<file path="src/rtl/nes_pkg.sv">
// ============================================================================
// Module : nes_pkg
// Shared state encoding, button bit indices and defaults for the NES pad responder.
// Rev    : 1.0
// ============================================================================
`default_nettype none

package nes_pkg;

  typedef enum logic [1:0] {
    ST_IDLE  = 2'd0,
    ST_LATCH = 2'd1,
    ST_SHIFT = 2'd2,
    ST_DONE  = 2'd3
  } nes_state_e;

  localparam int BTN_A    = 0;
  localparam int BTN_B    = 1;
  localparam int BTN_SEL  = 2;
  localparam int BTN_STRT = 3;
  localparam int BTN_UP   = 4;
  localparam int BTN_DN   = 5;
  localparam int BTN_L    = 6;
  localparam int BTN_R    = 7;

  localparam int DEFAULT_TIMEOUT_CYC = 50000;

endpackage

`default_nettype wire

</file>
<file path="src/rtl/nes_sync_edge.sv">
// ============================================================================
// Module : nes_sync_edge
// N-stage synchronizer for an asynchronous input, with rise/fall edge strobes.
// Rev    : 1.0
// ============================================================================
`default_nettype none

module nes_sync_edge #(
  parameter int STAGES = 2
) (
  input  logic clk,
  input  logic reset,
  input  logic din,
  output logic level,
  output logic rise,
  output logic fall
);

  logic [STAGES-1:0] sync;
  logic              dly;

  always_ff @(posedge clk or posedge reset) begin
    if (reset) begin
      sync <= '0;
      dly  <= 1'b0;
    end else begin
      sync <= {sync[STAGES-2:0], din};
      dly  <= sync[STAGES-1];
    end
  end

  // Edges compare the last synchronized stage against one extra delay flop.
  assign level = sync[STAGES-1];
  assign rise  = sync[STAGES-1] & ~dly;
  assign fall  = ~sync[STAGES-1] & dly;

endmodule

`default_nettype wire

</file>
<file path="src/rtl/nes_pad_responder.sv">
// ============================================================================
// Module : nes_pad_responder
// Emulates an NES controller: latches buttons on the console strobe, shifts them out.
// Rev    : 1.0
// ============================================================================
`default_nettype none

module nes_pad_responder
  import nes_pkg::*;
#(
  parameter int SYNC_STAGES = 2,
  parameter int TIMEOUT_CYC = DEFAULT_TIMEOUT_CYC
) (
  input  logic       clk,
  input  logic       reset,
  input  logic       en,
  input  logic [7:0] buttons,
  input  logic       latch_in,
  input  logic       pulse_in,
  output logic       data_out,
  output logic       frame_done,
  output logic [7:0] frame_cnt
);

  localparam int              TW      = $clog2(TIMEOUT_CYC + 1);
  localparam logic [TW-1:0]   TO_LAST = TW'(TIMEOUT_CYC - 1);
  localparam logic [TW-1:0]   TO_ONE  = TW'(1);

  nes_state_e    state;
  logic [7:0]    shreg;
  logic [2:0]    bit_cnt;
  logic [TW-1:0] to_cnt;
  logic [7:0]    shifted;

  logic latch_lvl, latch_rise, latch_fall;
  logic pulse_lvl, pulse_rise, pulse_fall;
  logic unused_sync;

  nes_sync_edge #(.STAGES(SYNC_STAGES)) u_latch_sync (
    .clk   (clk),
    .reset (reset),
    .din   (latch_in),
    .level (latch_lvl),
    .rise  (latch_rise),
    .fall  (latch_fall)
  );

  nes_sync_edge #(.STAGES(SYNC_STAGES)) u_pulse_sync (
    .clk   (clk),
    .reset (reset),
    .din   (pulse_in),
    .level (pulse_lvl),
    .rise  (pulse_rise),
    .fall  (pulse_fall)
  );

  assign unused_sync = pulse_lvl ^ pulse_fall;
  assign shifted     = {1'b0, shreg[7:1]};

  always_ff @(posedge clk or posedge reset) begin
    if (reset) begin
      state      <= ST_IDLE;
      data_out   <= 1'b1;
      frame_done <= 1'b0;
      frame_cnt  <= 8'd0;
      shreg      <= 8'hFF;
      bit_cnt    <= 3'd0;
      to_cnt     <= '0;
    end else begin
      frame_done <= 1'b0;
      if (!en) begin
        state    <= ST_IDLE;
        data_out <= 1'b1;
        bit_cnt  <= 3'd0;
        to_cnt   <= '0;
      end else begin
        case (state)
          ST_IDLE: begin
            data_out <= 1'b1;
            if (latch_rise) begin
              state    <= ST_LATCH;
              shreg    <= ~buttons;
              data_out <= ~buttons[BTN_A];
              bit_cnt  <= 3'd0;
            end
          end
          ST_LATCH: begin
            if (latch_fall) begin
              state    <= ST_SHIFT;
              data_out <= shreg[0];
              to_cnt   <= '0;
            end else if (latch_lvl) begin
              shreg    <= ~buttons;
              data_out <= ~buttons[BTN_A];
              bit_cnt  <= 3'd0;
            end
          end
          ST_SHIFT: begin
            // A latch rise wins over a coincident pulse rise.
            if (latch_rise) begin
              state    <= ST_LATCH;
              shreg    <= ~buttons;
              data_out <= ~buttons[BTN_A];
              bit_cnt  <= 3'd0;
              to_cnt   <= '0;
            end else if (pulse_rise) begin
              shreg    <= shifted;
              data_out <= shifted[0];
              bit_cnt  <= bit_cnt + 3'd1;
              to_cnt   <= '0;
              if (bit_cnt == 3'd7) begin
                frame_done <= 1'b1;
                frame_cnt  <= frame_cnt + 8'd1;
                state      <= ST_DONE;
                data_out   <= 1'b0;
              end
            end else if (to_cnt == TO_LAST) begin
              state    <= ST_IDLE;
              data_out <= 1'b1;
              to_cnt   <= '0;
            end else begin
              to_cnt <= to_cnt + TO_ONE;
            end
          end
          ST_DONE: begin
            data_out <= 1'b0;
            if (latch_rise) begin
              state    <= ST_LATCH;
              shreg    <= ~buttons;
              data_out <= ~buttons[BTN_A];
              bit_cnt  <= 3'd0;
            end
          end
          default: state <= ST_IDLE;
        endcase
      end
    end
  end

endmodule

`default_nettype wire

</file>
<file path="config.mk">
export PLATFORM = ihp-sg13g2
export DESIGN_NAME = nes_pad_responder
export DESIGN_NICKNAME = d
export VERILOG_FILES = /design/src/rtl/nes_pkg.sv /design/src/rtl/nes_sync_edge.sv /design/src/rtl/nes_pad_responder.sv
export SDC_FILE = /design/constraint.sdc
export NUM_CORES = 1
export LEC_CHECK = 0
export ABC_AREA = 0
export BUFFER_PORTS_ARGS = -buffer_cell sg13g2_buf_2
export CORE_MARGIN = 24
export CORE_UTILIZATION = 40
export CTS_CLUSTER_SIZE = 6
export DETAILED_ROUTE_END_ITERATION = 12
export PLACE_DENSITY_LB_ADDON = 0.3
export SETUP_SLACK_MARGIN = 0.3
export SLEW_MARGIN = 40
export SYNTH_ARGS = -nofsm -noshare
export SYNTH_HDL_FRONTEND = slang
export SYNTH_SLANG_ARGS = --single-unit
</file>
<file path="constraint.sdc">
create_clock -name clk -period 1.12 [get_ports clk]
set_input_delay 0.224 -clock clk [delete_from_list [all_inputs] [get_ports clk]]
set_output_delay 0.224 -clock clk [all_outputs]
set_load 0.05 [all_outputs]
</file>
==> flow_summary.json, run 1 <==
{
  "fillerInstances": 548,
  "fp.dieH_um": 150,
  "drc": 0,
  "finalCriticalPeriod_ns": 1.16,
  "run_status": "finished, violations left",
  "cp_slowest_stage_delay_ns": 0.20,
  "synth_top_area_share_pct": 53.0,
  "fin_crit_sh_pct": 103,
  "cts.sinks": 45,
  "synthCells": 234,
  "yosys.area.top_type": "dfrbpq_1",
  "holdPathStages": 1,
  "dp.final_hpwl_mm": 5.39,
  "cts_buffers": 9,
  "synth.cell_area_mm2": 0.00416,
  "violations": "negative setup slack",
  "worst-setup-path-type": "register to register",
  "ys_seq_area_share_pct": 53.0,
  "cp_num_cells": 8,
  "slowest_stage": "dfrbpq_2",
  "cp.arrival_ns": 1.27,
  "wl_metal4_um": 227,
  "worst_slew_pin_slew_ns": 0.239,
  "syn_nets": 247,
  "cts_tree": "done",
  "finClkSkew_ns": 0.0111,
  "reg2reg_from": "to_cnt[3]$_DFFE_PP0P_",
  "setup.worst_path.start": "to_cnt[3]$_DFFE_PP0P_",
  "slew_headroom_pct": 90.5,
  "via_per_inst": 5.76,
  "timing.hold.ws_ns": 0.0753,
  "start_util_pct": 41.6,
  "layout_setup_ws_ns": -0.0373,
  "cp-end-kind": "register",
  "rr_worst_depth": 8,
  "diodes": 0,
  "grt_usage_pct": 4.88,
  "die_w_um": 150,
  "post-route-util_pct": 56.3,
  "die_area_mm2": 0.0225,
  "vias": 2057,
  "n_tap_cell": 0,
  "drive_gt1_share_pct": 32.2,
  "hold_buffers": 0,
  "vdd_drop_max_mv": 9.54,
  "first_global_vias": 2032,
  "setup_viol": 6,
  "antenna_found_initial": 0,
  "dr_wl_metal3_mm": 3.27,
  "core_area_mm2": 0.0100,
  "drtIter0Drc": 115,
  "yosysUniqueCellTypes": 33,
  "gr-total-overflow": 0,
  "post-place-ws_ns": -0.0896,
  "rsz0062_at_grt": "true",
  "grt_max_degree": 9,
  "drtAntennaViolNets": 0,
  "placed_cell_area_mm2": 0.00480,
  "portBuffers": 22,
  "grt_pass1_wl_mm": 12.3,
  "wl_metal2_mm": 4.38,
  "power.density_mw_per_mm2": 746,
  "areaGrowthSynthToFinish_pct": 35.4,
  "synth_seq_cells": 45,
  "slew_viol_final": 0,
  "path_buf_inv": 3,
  "wire_per_inst_um": 22.1,
  "root_buffer": "buf_4",
  "worstPathMaxFanout": 8,
  "clk_latency_ns": 0.23,
  "layout.nets": 365,
  "path_delay_family": "simple AND/OR/NAND/NOR gates",
  "dr.pass1.iters": 4,
  "p_leak_nw": 311,
  "io_pins": 23,
  "timing.critical_path.required_ns": 1.23,
  "htreeDepth": 3,
  "drt_wl_total_mm": 7.88,
  "final_hold_viol_count": 0,
  "place_congestion": 0.479,
  "drv_fanout": 0,
  "synth.area.top_cells": "dfrbpq_1, mux2_1, o21ai_1, a21oi_1, nand2_1",
  "yosysWarnings": 1,
  "fin_area_mm2": 0.00563,
  "postSynthAreaPerCell_um2": 17.8,
  "max_cap_violations": 0,
  "startpoint_type": "register",
  "core.rowCount": 26,
  "hold_path_class": "primary input to register",
  "crit_chain": "nand4_1 > nor4_2 > a21oi_2 > buf_2 > buf_8 > buf_8 > o21ai_1 > o21ai_1",
  "cts_buffer_depth": 2,
  "timing.fmax_ghz": 0.864,
  "clk_pin_slew_worst_paths_ns": 0.05,
  "holdCritStartpoint": "pulse_in"
}
==> final timing paths <==
kind / slack [ns] / end
min in group asynchronous: 0.26 / to_cnt[14]$_DFFE_PP0P_
hold reg to reg: 0.20 / u_latch_sync.sync[1]$_DFF_PP0_
setup reg to reg: -0.04 / data_out$_DFFE_PP1P_
hold / removal: 0.08 / u_pulse_sync.sync[0]$_DFF_PP0_
setup / recovery: -0.04 / data_out$_DFFE_PP1P_
max in group asynchronous: 0.54 / shreg[2]$_DFFE_PP1P_
==> kinds of logic after synthesis <==
kind of cell              share of synthesized area [%]
muxes                                              7.46
DFF                                                53.0
AOI/OAI and AO/OA                                  10.6
and+or+nand+nor                                    22.2
xor gates and xnor gates                           3.49
buffers and inverters                              3.27
==> layout make-up <==
| class | count | area [um2] | area share (%) |
|---|---|---|---|
| inverters | 8 | 47.2 | 0.838 |
| clock buffers | 13 | 160 | 2.84 |
| clock inverters | 3 | 16.3 | 0.290 |
| repair buffers | 115 | 1200 | 21.2 |
| flip-flops and latches | 45 | 2240 | 39.7 |
| multi-input cells | 173 | 1980 | 35.1 |
==> synthesized netlist by cell type <==
library cell / number
nor4_2: 1
xor2_1: 4
a22oi_1: 2
and2_1: 3
a221oi_1: 1
mux2_1: 16
mux2_2: 1
nor4_1: 2
nand2_1: 20
or4_1: 1
buf_2: 2
nor2_1: 16
xnor2_1: 6
a21o_1: 1
nand3b_1: 4
inv_1: 8
buf_8: 1
a21oi_1: 16
and4_1: 3
o21ai_1: 27
nor2_2: 1
or3_1: 4
or2_1: 5
nand3_1: 14
buf_4: 2
nand2b_2: 1
dfrbpq_1: 45
nor2b_1: 7
and3_1: 1
nand4_1: 6
nand2b_1: 6
nor3_1: 4
buf_1: 3
==> report_power, final <==
group / internal [mW] / switching, mW
sequential: 2.45 / 0.0850
clock: 0.344 / 0.376
combinational: 0.526 / 0.418
==> worst reg2reg max path, stage delays in order, from the launching register on <==
cell and delay (ns):
dfrbpq_2 0.20, nand4_1 0.18, nor4_2 0.14, a21oi_2 0.10
buf_2 0.09, buf_8 0.08, buf_8 0.07, o21ai_1 0.10
o21ai_1 0.06
==> registers in the layout (all words and copies together) (netlist names) <==
name and cells:
to_cnt 16, data_out 1, u_latch_sync.sync 2, state 2, u_pulse_sync.dly 1, bit_cnt 3
u_pulse_sync.sync 2, frame_done 1, shreg 8, frame_cnt 8, u_latch_sync.dly 1
==> cells in the final DEF (no fill, tap or decap), drive strengths merged, types with 5 or more instances in the layout <==
cell      n
dfrbpq   45
nand4     6
inv      11
nor2b     7
buf     128
a21oi    16
o21ai    27
nand3    14
or2       5
nand2b    7
nor2     17
nand2    20
xnor2     6
mux2     17
==> metal layers <==
metal	up-vias	GRT usage (%)	part of all wire, %
Metal5	-	0	0
Metal4	0	0.145	2.9
Metal3	40	7.46	42
Metal2	911	12.5	56
Metal1	1106	-	-
==> metrics by stage <==
| step | std cells | total power [mW] | TNS [ns] |
|---|---|---|---|
| after floorplan | 234 | 3.04 | 0 |
| after global placement | 304 | 3.24 | -0.317 |
| after detailed placement | 304 | 3.25 | -0.456 |
| after CTS | 343 | 4.09 | -0.101 |
| after global routing | 357 | 4.37 | -1.41 |
| final | 357 | 4.20 | -0.0878 |
==> what timing repair did <==
| action | 4_1_cts | 5_1_grt |
|---|---|---|
| setup buffers | 23 | 14 |
| resized for setup | 45 | 34 |
| setup endpoints to repair | 48 | 47 |
| pin swaps | 12 | 15 |
| hold endpoints to repair | 0 | 0 |
(Power assumes the default switching activity.)
==> run 2, diff against run 1 <==
--- a/config.mk
+++ b/config.mk
@@ -6,11 +6,13 @@
 export NUM_CORES = 1
 export LEC_CHECK = 0
 export ABC_AREA = 0
+export ABC_CLOCK_PERIOD_IN_PS = 1120
 export BUFFER_PORTS_ARGS = -buffer_cell sg13g2_buf_2
 export CORE_MARGIN = 24
 export CORE_UTILIZATION = 40
 export CTS_CLUSTER_SIZE = 6
 export DETAILED_ROUTE_END_ITERATION = 12
+export GPL_TIMING_DRIVEN = 0
 export PLACE_DENSITY_LB_ADDON = 0.3
 export SETUP_SLACK_MARGIN = 0.3
 export SLEW_MARGIN = 40
==> run 2 against run 1 <==
Net effect:
- the run still ends with negative setup slack unresolved
- sequential power is essentially flat
- combinational power increased by 12%
- clock skew fell by 0.0012 ns
- clock power about the same
- critical path depth unchanged
- final cell count is 4.8% lower
- final area rose by 1.4%
- worst hold slack lost 0.0037 ns
- register-to-register slack worse by 0.02 ns
- non-clock buffer count decreased by 17
- setup slack got worse by 0.020 ns
- sequential share of layout area down 0.48 points
- critical endpoint is now to_cnt[10]$_DFFE_PP0P_
- largest cell class unchanged
==> flow_summary.json, run 2 (synthesis gave the netlist of run 1 again) <==
{
  "slew_headroom_pct": 89.2,
  "finClkSkew_ns": 0.00989,
  "pwr-share-seq_pct": 58.9,
  "dpl.cell_count": 269,
  "comb_power_share_pct": 24.4,
  "wl_metal2_mm": 4.26,
  "crit_chain": "and4_1 > buf_8 > and4_1 > o21ai_1 > buf_4 > buf_8 > or3_1 > a21oi_2",
  "p_leak_nw": 313,
  "dp.final_hpwl_mm": 4.96,
  "fin_crit_sh_pct": 105,
  "final_hold_viol_count": 0,
  "cts_buffers": 9,
  "rr_worst_depth": 8,
  "worstPathMaxFanout": 8,
  "top_register": "to_cnt",
  "run_status": "finished, violations left",
  "die_area_mm2": 0.0225,
  "rsz0062_at_grt": "true",
  "cts.sinks": 45,
  "core.rowCount": 26,
  "htreeDepth": 3,
  "fillerInstances": 534,
  "finalCriticalPeriod_ns": 1.18,
  "fp.dieH_um": 150,
  "final_cell_mix": "buf_1, o21ai_1, buf_2, dfrbpq_1",
  "core_area_mm2": 0.0100,
  "grt_pass1_wl_mm": 12.5,
  "slew_viol_final": 0,
  "io_pins": 23,
  "r2r_end": "to_cnt[10]$_DFFE_PP0P_",
  "setup_viol": 10,
  "clkPwrFrac_pct": 16.7,
  "drt_wl_total_mm": 7.98,
  "hold_buffers": 0,
  "wl_metal4_um": 346,
  "largestRegisters": "to_cnt (16), frame_cnt (8), shreg (8)",
  "first_global_vias": 2014,
  "clk_pin_slew_worst_paths_ns": 0.05,
  "dr_wl_metal3_mm": 3.37,
  "hold_path_class": "primary input to register",
  "layout.nets": 348,
  "via_per_inst": 5.97,
  "startpoint_type": "register",
  "drv_fanout": 0,
  "vdd_drop_max_mv": 6.77,
  "grt_usage_pct": 5.02,
  "internal_power_mw": 3.43,
  "place_congestion": 0.477,
  "drtAntennaViolNets": 0,
  "n_tap_cell": 0,
  "portBuffers": 21,
  "cp-end-kind": "register",
  "net-switching-power_uw": 897,
  "power.density_mw_per_mm2": 757,
  "regArea_mm2": 0.00224,
  "worst-setup-path-type": "register to register",
  "timing.fmax_ghz": 0.849,
  "max_cap_violations": 0,
  "reg2reg_from": "to_cnt[1]$_DFFE_PP0P_",
  "setup.worst_path.end": "to_cnt[10]$_DFFE_PP0P_",
  "drc": 0,
  "netSwitchingFraction_pct": 20.7,
  "wire_per_inst_um": 23.5,
  "die_w_um": 150,
  "multi_input_area_mm2": 0.00195,
  "final_common_cell": "buf_1",
  "worst_slew_pin_slew_ns": 0.271,
  "cts_buffer_depth": 2,
  "cp.arrival_ns": 1.29,
  "areaGrowthSynthToFinish_pct": 37.3,
  "layout_setup_ws_ns": -0.0572,
  "reg2reg_slack_ns": -0.06,
  "diodes": 0,
  "clk_latency_ns": 0.24,
  "timing.critical_path.required_ns": 1.23,
  "slowest_stage": "dfrbpq_2",
  "root_buffer": "buf_4",
  "stdcell_count": 340,
  "gr-total-overflow": 0,
  "start_util_pct": 41.6,
  "antenna_found_initial": 0,
  "vias": 2029,
  "dr.pass1.iters": 4,
  "cp_slowest_stage_delay_ns": 0.20,
  "cts_tree": "done",
  "violations": "negative setup slack",
  "drive_gt1_share_pct": 34.1,
  "setup.worst_path.start": "to_cnt[1]$_DFFE_PP0P_",
  "drtIter0Drc": 118,
  "grt_max_degree": 9,
  "tns_ns": -0.348,
  "largest_reg_flops": 16
}
-- run 2: cell count changes in the layout (fill, tap and decap cells not counted), moves of 3 or more --
cell	delta
buf_1	-23
buf_16	+5
buf_2	-3
buf_4	+3
nor2_1	+3
nor2_2	-3
-- run 2: through the flow --
step | instance area, um2 | utilization [%] | power [mW] | hold slack (ns) | worst slack, ns
after global routing | 5710 | 57.1 | 4.51 | 0.0386 | -0.118
after CTS | 5500 | 55.0 | 4.19 | 0.0555 | -0.0549
final | 5710 | 57.1 | 4.32 | 0.0716 | -0.0572
after global placement | 4470 | 44.7 | 3.17 | 0.185 | -0.198
after detailed placement | 4580 | 45.8 | 3.20 | 0.184 | -0.301
after floorplan | 4280 | - | 3.04 | 0.184 | 0.0156
-- run 2: worst min path at each step --
stage	start	endpoint	slack [ns]	depth (start not counted)
5_1_grt	pulse_in	u_pulse_sync.sync[0]$_DFF_PP0_	0.04	1
4_1_cts	latch_in	u_latch_sync.sync[0]$_DFF_PP0_	0.06	1
3_5_place_dp	u_latch_sync.sync[0]$_DFF_PP0_	u_latch_sync.sync[1]$_DFF_PP0_	0.18	0
3_3_place_gp	u_pulse_sync.sync[0]$_DFF_PP0_	u_pulse_sync.sync[1]$_DFF_PP0_	0.18	0
2_1_floorplan	u_latch_sync.sync[0]$_DFF_PP0_	u_latch_sync.sync[1]$_DFF_PP0_	0.18	0
6_report	latch_in	u_latch_sync.sync[0]$_DFF_PP0_	0.07	1
-- run 2: final cells by class --
cell class / count / area share (%)
plain buffers: 8 / 2.96
flip-flops and latches: 45 / 39.2
multi-input cells: 173 / 34.1
inverters: 8 / 0.890
clock buffers: 13 / 2.80
repair buffers: 90 / 19.7
clock inverters: 3 / 0.286
-- run 2: what timing repair did --
| action | 4_1_cts | 5_1_grt |
|---|---|---|
| pin swaps | 21 | 16 |
| setup buffers | 44 | 11 |
| setup endpoints to repair | 64 | 48 |
| resized for setup | 71 | 24 |
-- run 2: worst max-delay path, delay by kind of cell (launching register included) --
family	cells	cell delay [ns]
buffers and inverters	3	0.26
and+or+nand+nor	3	0.45
DFF	1	0.20
AOI/OAI and AO/OA	2	0.14
-- run 2: metal layers --
layer | track usage [%] | part of all wire [%]
Metal2 | 13.0 | 53
Metal3 | 7.64 | 42
Metal4 | 0.0413 | 4.3
Metal5 | 0 | 0.075
-- run 2: power by group through the flow --
stage                     Combinational (mW)  Sequential, mW  Clock (mW)
after global routing                    1.14            2.56       0.804
after CTS                              0.917            2.54       0.742
after global placement                 0.592            2.58           0
after floorplan                        0.491            2.55           0
final                                   1.06            2.54       0.721
after detailed placement               0.620            2.58           0
==> run 3, diff against run 2 <==
--- a/config.mk
+++ b/config.mk
@@ -13,7 +13,7 @@
 export CTS_CLUSTER_SIZE = 6
 export DETAILED_ROUTE_END_ITERATION = 12
 export GPL_TIMING_DRIVEN = 0
-export PLACE_DENSITY_LB_ADDON = 0.3
+export PLACE_DENSITY = 0.66
 export SETUP_SLACK_MARGIN = 0.3
 export SLEW_MARGIN = 40
 export SYNTH_ARGS = -nofsm -noshare
==> run 3 against run 2 <==
Net effect:
- the flow still finishes with violations (negative setup slack)
- final area rose by 2.4%
- largest cell class unchanged
- sequential share of layout area fell by 0.88 points
- final cell count rose by 3.5%
- global-route usage barely moved
- total power fell by 0.57%
- highest routed layer is now Metal4
==> flow_summary.json, run 3 (synthesis gave the netlist of run 1 again) <==
{
  "run_status": "finished, violations left",
  "violations": "negative setup slack",
  "core_area_mm2": 0.0100,
  "final_hold_viol_count": 0,
  "drc": 0,
  "htreeDepth": 3,
  "vias": 2029,
  "max_cap_violations": 0,
  "antenna_found_initial": 0,
  "post-route-util_pct": 58.4,
  "dr.pass1.iters": 4,
  "top_register": "to_cnt",
  "root_buffer": "buf_4",
  "multi_input_area_mm2": 0.00198,
  "metal2_usage_pct": 13.1,
  "die_area_mm2": 0.0225,
  "hold_path_class": "primary input to register",
  "rsz0062_at_grt": "true",
  "setup.worst_path.start": "u_latch_sync.dly$_DFF_PP0_",
  "drtIter0Drc": 119,
  "total_power_mw": 4.30,
  "via_per_inst": 5.76,
  "use_metal3_pct": 7.64,
  "regArea_mm2": 0.00224,
  "grt_max_degree": 9,
  "power.density_mw_per_mm2": 736,
  "path_buf_inv": 2,
  "wire_per_inst_um": 23.3,
  "finClkSkew_ns": 0.00867,
  "gr-total-overflow": 0,
  "holdCritStartpoint": "latch_in",
  "layout.nets": 360,
  "reg2reg_from": "u_latch_sync.dly$_DFF_PP0_",
  "grt_pass1_wl_mm": 12.7,
  "slew_viol_final": 0,
  "slowest_stage": "dfrbpq_2",
  "cts_tree": "done",
  "slew_headroom_pct": 87.5,
  "setup_viol": 12,
  "startpoint_type": "register",
  "place_congestion": 0.486,
  "cp.arrival_ns": 1.32,
  "worst_slew_pin_slew_ns": 0.312,
  "fin_crit_sh_pct": 107,
  "grt_most_used_layer": "Metal2",
  "cts_buffer_depth": 2,
  "grt_util_metal4_pct": 0.0620,
  "vdd_drop_max_mv": 5.78,
  "areaGrowthSynthToFinish_pct": 40.6,
  "largest_reg_flops": 16,
  "drv_fanout": 0,
  "hold_buffers": 0,
  "cts.sinks": 45,
  "timing.fmax_ghz": 0.831,
  "post-place-ws_ns": -0.311,
  "cp_common_cell": "nor2b_2",
  "clk_latency_ns": 0.23,
  "diodes": 0,
  "cp_slowest_stage_delay_ns": 0.22,
  "first_global_vias": 2066,
  "start_util_pct": 41.6,
  "worst-setup-path-type": "register to register",
  "io_pins": 23,
  "fp.dieH_um": 150,
  "cts_buffers": 9,
  "p_leak_nw": 307,
  "drtAntennaViolNets": 0,
  "finalCriticalPeriod_ns": 1.20,
  "worstPathMaxFanout": 8,
  "fillerInstances": 522,
  "dp.final_hpwl_mm": 5.00,
  "core.rowCount": 26,
  "final_cell_mix": "buf_1, buf_2, o21ai_1",
  "crit_chain": "nor2b_2 > nor2b_2 > nor2_2 > buf_8 > a221oi_1 > buf_2 > mux2_2",
  "cp-end-kind": "register",
  "die_w_um": 150,
  "timing.critical_path.required_ns": 1.24,
  "clk_pin_slew_worst_paths_ns": 0.05,
  "n_tap_cell": 0,
  "layout_setup_ws_ns": -0.0835,
  "drt_wl_total_mm": 8.20,
  "grt_usage_pct": 5.05,
  "drive_gt1_share_pct": 35.8,
  "final_common_cell": "buf_1",
  "largestRegisters": "to_cnt (16), frame_cnt (8), shreg (8)",
  "portBuffers": 21,
  "path_delay_family": "simple AND/OR/NAND/NOR gates"
}
run 3: cell count changes in the layout (fill, tap and decap cells not counted), sizes merged:
| cell | change |
|---|---|
| buf | +12 |
run 3: worst paths after layout:
path                                                   to  slack [ns]  cells after the start
max                                  state[0]$_DFFE_PP0P_       -0.08                      7
min                        u_latch_sync.sync[0]$_DFF_PP0_        0.08                      1
max reg2reg                          state[0]$_DFFE_PP0P_       -0.08                      7
min reg2reg                u_pulse_sync.sync[1]$_DFF_PP0_        0.20                      0
max in group asynchronous        frame_cnt[3]$_DFFE_PP0P_        0.40                      5
min in group asynchronous           to_cnt[9]$_DFFE_PP0P_        0.35                      3
run 3: per-layer routing:
metal | up-vias | share of wire, % | wire length (um)
Metal5 | - | 0 | 0
Metal4 | 0 | 4.3 | 352
Metal3 | 50 | 40 | 3280
Metal2 | 888 | 56 | 4570
Metal1 | 1091 | - | -
run 3: area by class of cell:
type                            count  area share, %
Buffer                              8           2.79
Clock buffer                       13           2.73
Clock inverter                      3          0.279
Inverter                            8          0.807
Multi-Input combinational cell    173           33.9
Sequential cell                    45           38.3
Timing Repair Buffer              102           21.1
run 3: worst register-to-register path: stages (launching register included):
cell and delay (ns):
dfrbpq_2 0.22, nor2b_2 0.13, nor2b_2 0.14, nor2_2 0.06, buf_8 0.09, a221oi_1 0.15, buf_2 0.13, mux2_2 0.17
run 3: power breakdown:
| part | internal [mW] | switching [mW] | total (mW) |
|---|---|---|---|
| clock | 0.343 | 0.367 | 0.711 |
| sequential | 2.45 | 0.0897 | 2.54 |
| combinational | 0.610 | 0.433 | 1.04 |
| total | 3.41 | 0.890 | 4.30 |
run 3: what timing repair did:
| action | CTS | global route |
|---|---|---|
| setup endpoints to repair | 64 | 64 |
| cloned | 0 | 0 |
| setup buffers | 49 | 18 |
| gates resized for setup | 79 | 25 |
| pin swaps | 22 | 11 |
run 3: per-stage QoR:
stage               instance area (um2)  hold slack (ns)  cells  TNS [ns]
finish                             5840           0.0762    352    -0.431
CTS                                5610           0.0586    334    -0.378
global placement                   4470            0.185    255    -0.805
floorplan                          4280            0.184    234         0
detailed placement                 4580            0.186    269     -6.18
global route                       5840           0.0481    352     -1.66
